<file path="src/rtl/change_dispenser.sv">
// change_dispenser: turns a change amount in cents into timed coin-eject
// pulses, largest coin first, one coin at a time, while keeping a count of
// how many coins of each denomination remain. Any amount that cannot be
// paid out is reported as shortfall.
module change_dispenser #(
    parameter int AMT_W        = 12,
    parameter int INV_W        = 8,
    parameter int INV_INIT     = 20,
    parameter int PULSE_CYCLES = 4,
    parameter int GAP_CYCLES   = 2
) (
    input  logic             clk,
    input  logic             rst,
    input  logic             start,
    input  logic [AMT_W-1:0] changeAmt,
    input  logic             refill,
    output logic             busy,
    output logic             done,
    output logic [AMT_W-1:0] shortfall,
    output logic             ejectNickel,
    output logic             ejectDime,
    output logic             ejectQuarter,
    output logic             ejectFifty,
    output logic             ejectDollar,
    output logic             ejectFive,
    output logic [5:0]       invEmpty
);

    localparam int NUM_COINS = 6;
    localparam int CNT_MAX   = (PULSE_CYCLES > GAP_CYCLES) ? PULSE_CYCLES : GAP_CYCLES;
    localparam int CNT_W     = $clog2(CNT_MAX + 1);

    localparam logic [CNT_W-1:0] PULSE_LAST = CNT_W'(PULSE_CYCLES - 1);
    localparam logic [CNT_W-1:0] GAP_LAST   = CNT_W'(GAP_CYCLES - 1);

    // Coin values indexed like invEmpty: 0=nickel ... 5=five-dollar coin.
    localparam logic [NUM_COINS-1:0][AMT_W-1:0] COIN_VAL = {
        AMT_W'(500), AMT_W'(100), AMT_W'(50), AMT_W'(25), AMT_W'(10), AMT_W'(5)
    };

    typedef enum logic [2:0] {IDLE, SELECT, PULSE, GAP, DONE} state_t;

    state_t state, state_next;

    logic [NUM_COINS-1:0][INV_W-1:0] inv;
    logic [AMT_W-1:0]                remaining;
    logic [CNT_W-1:0]                cnt;
    logic [NUM_COINS-1:0]            eject;
    logic                            pick_ok;
    logic [2:0]                      pick;

    // Greedy choice: the highest-valued coin that fits and is in stock.
    // Ascending scan, so the last hit is the largest denomination.
    always_comb begin
        pick_ok = 1'b0;
        pick    = 3'd0;
        for (int i = 0; i < NUM_COINS; i++) begin
            if (COIN_VAL[i] <= remaining && inv[i] != '0) begin
                pick_ok = 1'b1;
                pick    = 3'(i);
            end
        end
    end

    // State register.
    always_ff @(posedge clk) begin
        if (rst) state <= IDLE;
        else     state <= state_next;
    end

    // Next-state logic; pulse and gap lengths are timed by cnt.
    always_comb begin
        state_next = state;
        case (state)
            IDLE:    if (start) state_next = SELECT;
            SELECT:  state_next = pick_ok ? PULSE : DONE;
            PULSE:   if (cnt == PULSE_LAST) state_next = GAP;
            GAP:     if (cnt == GAP_LAST) state_next = SELECT;
            DONE:    state_next = IDLE;
            default: state_next = IDLE;
        endcase
    end

    // Datapath: amount, inventories, phase counter and registered ejects.
    // Shortfall is captured on the way into DONE so it is valid with done.
    always_ff @(posedge clk) begin
        if (rst) begin
            inv       <= {NUM_COINS{INV_W'(INV_INIT)}};
            remaining <= '0;
            shortfall <= '0;
            cnt       <= '0;
            eject     <= '0;
        end else begin
            case (state)
                IDLE: begin
                    if (start) begin
                        remaining <= changeAmt;
                        shortfall <= '0;
                    end else if (refill) begin
                        inv <= {NUM_COINS{INV_W'(INV_INIT)}};
                    end
                end
                SELECT: begin
                    cnt <= '0;
                    if (pick_ok) begin
                        remaining  <= remaining - COIN_VAL[pick];
                        inv[pick]  <= inv[pick] - INV_W'(1);
                        eject      <= NUM_COINS'(1) << pick;
                    end else begin
                        shortfall <= remaining;
                    end
                end
                PULSE: begin
                    if (cnt == PULSE_LAST) begin
                        cnt   <= '0;
                        eject <= '0;
                    end else begin
                        cnt <= cnt + CNT_W'(1);
                    end
                end
                GAP: begin
                    if (cnt == GAP_LAST) cnt <= '0;
                    else                 cnt <= cnt + CNT_W'(1);
                end
                default: ;
            endcase
        end
    end

    // Empty flags straight from the inventory registers.
    always_comb begin
        for (int i = 0; i < NUM_COINS; i++) invEmpty[i] = (inv[i] == '0);
    end

    assign busy         = (state != IDLE);
    assign done         = (state == DONE);
    assign ejectNickel  = eject[0];
    assign ejectDime    = eject[1];
    assign ejectQuarter = eject[2];
    assign ejectFifty   = eject[3];
    assign ejectDollar  = eject[4];
    assign ejectFive    = eject[5];

endmodule

</file>
<file path="config.mk">
export PLATFORM = ihp-sg13g2
export DESIGN_NAME = change_dispenser
export DESIGN_NICKNAME = d
export VERILOG_FILES = /design/src/rtl/change_dispenser.sv
export SDC_FILE = /design/constraint.sdc
export NUM_CORES = 1
export LEC_CHECK = 0
export ABC_AREA = 1
export BUFFER_PORTS_ARGS = -buffer_cell sg13g2_buf_2
export CAP_MARGIN = 40
export CELL_PAD_IN_SITES_DETAIL_PLACEMENT = 0
export CELL_PAD_IN_SITES_GLOBAL_PLACEMENT = 1
export CORE_MARGIN = 25
export CORE_UTILIZATION = 39
export DETAILED_ROUTE_END_ITERATION = 7
export GPL_TIMING_DRIVEN = 0
export HOLD_SLACK_MARGIN = 0.12
export PLACE_DENSITY_LB_ADDON = 0.1
export SETUP_SLACK_MARGIN = 0.02
export SLEW_MARGIN = 20
export SYNTH_ARGS = -nofsm -noshare
export SYNTH_HDL_FRONTEND = slang
export SYNTH_SLANG_ARGS = --single-unit
</file>
<file path="constraint.sdc">
create_clock -name clk -period 5.6 [get_ports clk]
set_clock_uncertainty 0.1 [all_clocks]
set_input_delay 0.84 -clock clk [delete_from_list [all_inputs] [get_ports clk]]
set_output_delay 0.84 -clock clk [all_outputs]
set_load 0.01 [all_outputs]
</file>
==> qor.log, run 1 <==
[clock_network] number of instances resized during post-cts repair 0
[run_status] status finished, violations left
[sta] Final setup viols 0
[floorplanning] number of tap cells added at floorplan 0
[critical_path] Reg2Reg Depth 22
[detailed_routing] initial DRC count 262
[logic_synthesis] Synth cell types 29
[worst_hold_path] Worst Hold Launch shortfall[5]$_SDFFE_PP0P_
[global_route] antenna violations before repair 0
[floorplanning] I/O pin count 42
[placement] count of buffers inserted at the top-level ports 40
[worst_hold_path] end point of the most critical hold path shortfall[5]$_SDFFE_PP0P_
[detailed_routing] Vias/cell 5.790
[detailed_routing] Metal2 WL 11.38 mm
[detailed_routing] Metal4 wire length 829 um
[cells_and_area] Area Growth Syn to Fin 21.87%
[sta] Hold Vio Cnt, Final 0
[clock_network] clock slew at the register clock pins of the worst setup and hold paths 0.03 ns
[clock_network] total clock sinks 84
[cells_and_area] non-filler instance count after layout 841
[clock_network] clk buf depth 2
[critical_path] worst reg2reg path startpoint remaining[8]$_SDFFE_PP0P_
[critical_path] worst flop-to-flop path endpoint inv[6]$_SDFFE_PP0P_
[cells_and_area] share of final-layout standard cells stronger than drive strength 1 8.918%
[job] max-cap check violation count 0
[detailed_routing] number of antenna-violating nets in the routed design 0
[floorplanning] Core Region 22,220 um^2
[logic_synthesis] most area-consuming cells after synthesis dfrbpq_1 46%, nand2_1 12%, a21oi_1 10%
[clock_network] number of setup buffers added after CTS 0
[detailed_routing] final wirelength 21.46 mm
[placement] routability congestion estimate 0.4865
[critical_path] worst setup path category register to register
[sta] minimum clock period 3.235 ns
[placement] post-detail-place hpwl 17.40 mm
[global_route] overall routing resource usage 7.347%
[global_route] grt total ovfl 0
[cells_and_area] layout net count 847
[floorplanning] Die Y 201.4 um
[clock_network] CTS tree built
[critical_path] largest fanout of any net on the critical path 8
[sta] worst relative slew slack 82.48%
[critical_path] critical path launch point type register
[clock_network] TritonCTS buffer count 17
[sta] number of max-fanout violations in the final report 1
[logic_synthesis] predominant post-synthesis flop cell dfrbpq_1
[sta] final count of pins violating max slew 0
[floorplanning] overall die area 40,550 um^2
[global_route] largest net degree at the start of global routing 17
[cells_and_area] final non-filler cell area 10,890 um^2
[global_route] vias in the first global route 4,916
[clock_network] count of H-tree levels built during CTS 4
[floorplanning] Row Count 39
[logic_synthesis] number of synthesized register bits 84
[logic_synthesis] cell with the most instances after synthesis nand2_1
[critical_path] required arrival time at the worst endpoint 5.67 ns
[logic_synthesis] proportion of synthesized chip area in sequential cells 46.05%
[critical_path] Arr. time, crit path 3.31 ns
[detailed_routing] Vias 4,869
[placement] placed cell area 10,080 um^2
[sta] unrepaired setup endpoints after global routing false
[cells_and_area] number of antenna cells inserted 0
[logic_synthesis] Post-Syn Area 8936 um^2
[clock_network] number of buffers added to fix hold violations after cts 0
[detailed_routing] detailed-routing iteration count for the pre-antenna-repair pass 4
[logic_synthesis] most common library cells after synthesis 145 x nand2_1, 103 x a21oi_1, 84 x dfrbpq_1
[worst_hold_path] Hold Path Depth 2
[logic_synthesis] number of standard cells after synthesis 665
[sta] maximum clock frequency 309.1 MHz
[detailed_routing] DRC violations left 0
[sta] Setup TNS Final 0 ns
[worst_hold_path] Hold/Removal Path Class register to register
[placement] Inst Count DP 812
[critical_path] Critical Path Sink Type register
[detailed_routing] Detail Route Metal3 WL 9.245 mm
[critical_path] Worst R2R Setup Slack 2.36 ns
[logic_synthesis] synthesized area per cell 13.44 um^2
[floorplanning] initial core utilization 40.22%
[logic_synthesis] number of warnings reported in the yosys synthesis log 1
[cells_and_area] fin util 49.01%
[floorplanning] die width 201.4 um
[sta] Worst Max-Slew Pin Slew 0.4394 ns
[logic_synthesis] library cell occupying the most area in the post-synthesis netlist dfrbpq_1
[global_route] first-pass GRT wire length 32.85 mm
[run_status] violations in the final reports fanout limit
[detailed_routing] Wirelength per Cell 25.51 um
[sta] Final Cycle Share 57.78%
[logic_synthesis] area share of the largest cell type after synthesis 46.05%
[clock_network] Clk Latency, worst-skew pair 0.30 ns
[clock_network] root cell of the clock tree buf_8
-- layer usage --
| layer | track usage [%] | part of all wire (%) | vias to the layer above |
|---|---|---|---|
| Metal1 | - | - | 2530 |
| Metal2 | 18.57 | 53 | 2210 |
| Metal5 | 0 | 0 | - |
| Metal4 | 0.1327 | 3.9 | 0 |
| Metal3 | 11.47 | 43 | 129 |
-- state kept, by name (all words and copies together), names as in the netlist --
| name | cells |
|---|---|
| cnt | 3 |
| eject | 6 |
| inv | 48 |
| remaining | 12 |
| shortfall | 12 |
| state | 3 |
-- worst max-delay path, cell delays in order, from the launching register on --
cell      delay, ns
dfrbpq_1       0.23
inv_1          0.06
nand3_1        0.19
nor3_2         0.16
nand3_1        0.14
nand3_1        0.12
nand2_2        0.10
nand2_2        0.05
nand2_2        0.11
inv_4          0.05
buf_1          0.19
nor2_2         0.07
buf_1          0.15
a22oi_1        0.12
o21ai_1        0.09
nand2_1        0.06
nand2_2        0.08
nor2_2         0.10
nand3_1        0.19
nor3_2         0.16
xnor2_1        0.37
nand2_1        0.12
a21oi_1        0.08
-- cell type report --
class                   count  area, um^2
multi-input cells         478        4180
plain buffers              27       215.9
tie cells                  84       609.6
clock buffers              17       749.3
clock inverters            12       65.32
repair buffers             64       537.1
fillers                  1385       11330
flip-flops and latches     84        4115
inverters                  75       417.3
-- how the worst max path moves through the flow --
stage / from / endpoint / slack (ns)
2_1_floorplan: remaining[3]$_SDFFE_PP0P_ / inv[6]$_SDFFE_PP0P_ / 3.42
3_3_place_gp: remaining[10]$_SDFFE_PP0P_ / inv[6]$_SDFFE_PP0P_ / 2.72
5_1_grt: remaining[10]$_SDFFE_PP0P_ / inv[6]$_SDFFE_PP0P_ / 1.93
3_5_place_dp: remaining[10]$_SDFFE_PP0P_ / inv[6]$_SDFFE_PP0P_ / 2.37
4_1_cts: remaining[10]$_SDFFE_PP0P_ / inv[6]$_SDFFE_PP0P_ / 2.34
6_report: remaining[8]$_SDFFE_PP0P_ / inv[6]$_SDFFE_PP0P_ / 2.36
-- metrics by stage --
stage | hold WS (ns) | worst slack (ns)
after global routing | 0.2124 | 1.935
after global placement | 0.1890 | 2.719
after floorplan | 0.1834 | 3.419
after detailed placement | 0.1936 | 2.375
final | 0.1988 | 2.365
after CTS | 0.2041 | 2.337
-- layout by cell type (no fill, tap or decap), drive strengths merged --
master	instances
or4	2
inv	87
nor2b	6
a21o	4
and3	1
nor2	63
nor3	11
dfrbpq	84
buf	108
nand4	4
nand3	27
o21ai	55
nand3b	3
nor4	7
a221oi	6
or2	1
a21oi	103
nand2b	9
nand2	152
a22oi	11
xnor2	13
tiehi	84
-- kinds of logic (layout without fill, tap and decap cells) --
family | after synthesis | count (layout) | synth area share (%)
compound gates | 179 | 179 | 18.92
other cells | 1 | 84 | 0.08122
xor+xnor | 13 | 13 | 2.112
buf+inv | 102 | 195 | 7.087
flops | 84 | 84 | 46.05
simple gates | 286 | 286 | 25.75
Power of run 1 is left out: the tool's default activity adds up to more than one toggle a clock period on the data nets, which glitch-free logic cannot reach.
==> run 2, diff against run 1 <==
--- a/config.mk
+++ b/config.mk
@@ -5,7 +5,7 @@
 export SDC_FILE = /design/constraint.sdc
 export NUM_CORES = 1
 export LEC_CHECK = 0
-export ABC_AREA = 1
+export ABC_AREA = 0
 export BUFFER_PORTS_ARGS = -buffer_cell sg13g2_buf_2
 export CAP_MARGIN = 40
 export CELL_PAD_IN_SITES_DETAIL_PLACEMENT = 0
==> constraint.sdc (replaced) <==
create_clock -name clk -period 3.3 [get_ports clk]
set_clock_uncertainty 0.1 [all_clocks]
set_input_delay 0.495 -clock clk [delete_from_list [all_inputs] [get_ports clk]]
set_output_delay 0.495 -clock clk [all_outputs]
set_load 0.01 [all_outputs]
==> qor.log, run 2 <==
[sta] Hold Vio Cnt, Final 0
[critical_path] Largest stage delay, worst path 0.45 ns
[critical_path] CP top delay family compound AO/OA/AOI/OAI gates
[sta] Worst Max-Slew Pin Slew 0.5630 ns
[clock_network] count of H-tree levels built during CTS 4
[sta] unrepaired setup endpoints after global routing false
[placement] post-detail-place hpwl 25.21 mm
[floorplanning] overall die area 46,300 um^2
[clock_network] root cell of the clock tree buf_8
[logic_synthesis] XOR/XNOR Fraction of Synth Area 0.8185%
[logic_synthesis] most area-consuming cells after synthesis dfrbpq_1 39%, o21ai_1 6.3%, nor2_1 4.9%
[global_route] vias in the first global route 6,011
[critical_path] WP buf/inv 6
[critical_path] Critical Path Sink Type register
[logic_synthesis] Post-Syn Area 10,640 um^2
[cells_and_area] Largest register FFs 48
[global_route] largest net degree at the start of global routing 17
[critical_path] critical path launch point type register
[power_and_ir_drop] areal power density over the cells 274.5 nW/um^2
[sta] worst relative slew slack 77.55%
[clock_network] clock slew at the register clock pins of the worst setup and hold paths 0.03 ns
[critical_path] largest fanout of any net on the critical path 8
[logic_synthesis] area share of the largest cell type after synthesis 38.67%
[logic_synthesis] proportion of synthesized chip area in sequential cells 38.67%
[global_route] first-pass GRT wire length 46.67 mm
[cells_and_area] final non-filler cell area 12,840 um^2
[logic_synthesis] synthesized area per cell 14.58 um^2
[detailed_routing] DRC violations left 0
[critical_path] Cell Chain, Critical Path buf_4, buf_1, and2_1, o21ai_1, a21o_2, buf_8, buf_1, a21oi_1, o21ai_1, a221oi_1, nand4_1, buf_8, nor4_2, a21o_2, buf_8, a221oi_1
[floorplanning] initial core utilization 39.77%
[job] max-cap check violation count 0
[logic_synthesis] library cell occupying the most area in the post-synthesis netlist dfrbpq_1
[cells_and_area] layout net count 944
[detailed_routing] final wirelength 31.62 mm
[clock_network] total clock sinks 84
[floorplanning] die width 215.2 um
[logic_synthesis] largest family of logic cells by synthesized area simple AND/OR/NAND/NOR gates
[global_route] antenna violations before repair 0
[logic_synthesis] number of standard cells after synthesis 730
[logic_synthesis] area fraction in and, or, nand and nor cells after synthesis 27.86%
[cells_and_area] register name with the most flops inv
[detailed_routing] number of antenna-violating nets in the routed design 0
[critical_path] required arrival time at the worst endpoint 3.36 ns
[power_and_ir_drop] maximum resistive drop on vdd 12,500 uV
[global_route] grt total ovfl 0
[power_and_ir_drop] Internal 2.533 mW
[sta] Setup TNS Final 0 ns
[sta] maximum clock frequency 317.1 MHz
[sta] number of max-fanout violations in the final report 1
[floorplanning] Core Region 26,760 um^2
[sta] minimum clock period 3.153 ns
[power_and_ir_drop] Sw Share 28.10%
[placement] dpl ws -0.009881 ns
[placement] routability congestion estimate 0.4836
[detailed_routing] Vias 6,057
[logic_synthesis] most common library cells after synthesis 84 x dfrbpq_1, 74 x o21ai_1, 72 x nor2_1
[critical_path] Arr. time, crit path 3.22 ns
[detailed_routing] Wirelength per Cell 33.71 um
[logic_synthesis] cell with the most instances after synthesis dfrbpq_1
[sta] Final setup viols 0
[detailed_routing] Vias/cell 6.457
[logic_synthesis] number of warnings reported in the yosys synthesis log 1
[logic_synthesis] Synth cell types 42
[floorplanning] I/O pin count 42
[power_and_ir_drop] Combinational Power Share 27.1%
[cells_and_area] number of antenna cells inserted 0
[floorplanning] number of tap cells added at floorplan 0
[cells_and_area] Fill cells 1,638
[power_and_ir_drop] Psw 0.9902 mW
[worst_hold_path] Hold/Removal Path Class register to register
[logic_synthesis] compound-cell area share of the yosys netlist 19.87%
[clock_network] clk buf depth 2
[critical_path] most used cell along the critical path buf_8
[cells_and_area] biggest regs inv x48, remaining x12, shortfall x12
[power_and_ir_drop] overall power consumption 3.524 mW
[placement] placed cell area 11,980 um^2
[clock_network] number of buffers added to fix hold violations after cts 0
[floorplanning] Row Count 43
[logic_synthesis] predominant post-synthesis flop cell dfrbpq_1
[sta] final count of pins violating max slew 0
[critical_path] Slowest cell on crit path nor4_2
[power_and_ir_drop] cell leakage power 933.9 nW
[detailed_routing] initial DRC count 374
[power_and_ir_drop] register share of total power 41.8%
[logic_synthesis] fraction of synthesized area in multiplexers 2.473%
[clock_network] TritonCTS buffer count 17
[sta] Fin Hold WS 0.1943 ns
[cells_and_area] Area Growth Syn to Fin 20.66%
[run_status] violations in the final reports fanout limit
[global_route] overall routing resource usage 9.261%
[cells_and_area] share of final-layout standard cells stronger than drive strength 1 14.93%
[critical_path] worst setup path category register to register
[clock_network] CTS tree built
[floorplanning] Die Y 215.2 um
[detailed_routing] detailed-routing iteration count for the pre-antenna-repair pass 4
[sta] crit path setup slack, layout 0.1467 ns
[sta] Final Cycle Share 95.55%
[clock_network] Clk Latency, worst-skew pair 0.30 ns
[power_and_ir_drop] power share of the clock group 31.1%
[cells_and_area] most used cells in the layout excluding fill and tap cells 84 x dfrbpq_1, 84 x tiehi, 74 x o21ai_1
[placement] count of buffers inserted at the top-level ports 40
[run_status] status finished, violations left
[logic_synthesis] number of synthesized register bits 84
==> run 2: changes by cell type in the layout (fill, tap and decap cells not counted), moves of 21 or more <==
| cell | delta |
|---|---|
| a221oi_1 | +21 |
| inv_1 | -42 |
| and2_1 | +29 |
| buf_1 | +25 |
| nand2_1 | -84 |
| a21oi_1 | -64 |
| a22oi_1 | +23 |
==> run 2: cells by family (layout without fill, tap and decap cells) <==
logic type      after synthesis  count (layout)
mux                          14              14
xor+xnor                      6               6
simple gates                329             329
flops                        84              84
compound gates              199             199
buf+inv                      97             222
other cells                   1              84
==> run 2: routing by layer <==
metal	wire, um	track usage [%]	up-vias
Metal1	-	-	2977
Metal2	15270	21.86	2842
Metal3	14670	15.44	234
Metal4	1648	0.4584	4
Metal5	41	0	-
==> run 2: final timing paths <==
path / from / to / slack [ns] / depth (start not counted)
setup / recovery: remaining[4]$_SDFFE_PP0P_ / inv[22]$_SDFFE_PP0P_ / 0.15 / 16
hold / removal: shortfall[8]$_SDFFE_PP0P_ / shortfall[8]$_SDFFE_PP0P_ / 0.19 / 2
setup reg to reg: remaining[4]$_SDFFE_PP0P_ / inv[22]$_SDFFE_PP0P_ / 0.15 / 16
hold reg to reg: shortfall[8]$_SDFFE_PP0P_ / shortfall[8]$_SDFFE_PP0P_ / 0.19 / 2
==> run 2: per-stage QoR <==
stage	utilization (%)	std cells
5_1_grt	47.98	938
2_1_floorplan	-	813
4_1_cts	47.89	936
6_report	47.98	938
3_5_place_dp	44.76	904
3_3_place_gp	43.37	853
==> run 2: final cells by class <==
type | instances | area, um^2 | share of cell area [%]
timing repair buffer | 96 | 782.0 | 6.090
clock inverter | 12 | 65.32 | 0.5087
buffer | 67 | 925.3 | 7.206
clock buffer | 17 | 749.3 | 5.836
sequential | 84 | 4115 | 32.05
inverter | 30 | 163.3 | 1.272
tie | 84 | 609.6 | 4.748
multi-input combinational | 548 | 5431 | 42.29
==> run 2: repair_timing <==
item	4_1_cts	5_1_grt
setup endpoints to repair	4	25
gates resized for setup	1	5
setup buffers	3	2
pin swaps	1	1
cloned	0	0
==> run 2: worst reg2reg max path, delay by kind of cell, from the launching register on <==
kind | cells | stage delay, ns
DFF | 1 | 0.25
and+or+nand+nor | 3 | 0.80
AOI/OAI and AO/OA | 7 | 1.08
buffers and inverters | 6 | 0.79
==> run 2: power groups by stage <==
stage	clock network, mW	registers (mW)	logic, mW
3_5_place_dp	0	1.48	0.925
4_1_cts	1.11	1.47	0.933
5_1_grt	1.16	1.47	1.03
6_report	1.10	1.47	0.955
3_3_place_gp	0	1.48	0.871
2_1_floorplan	0	1.47	0.633
Power figures use the tool's default switching activity.
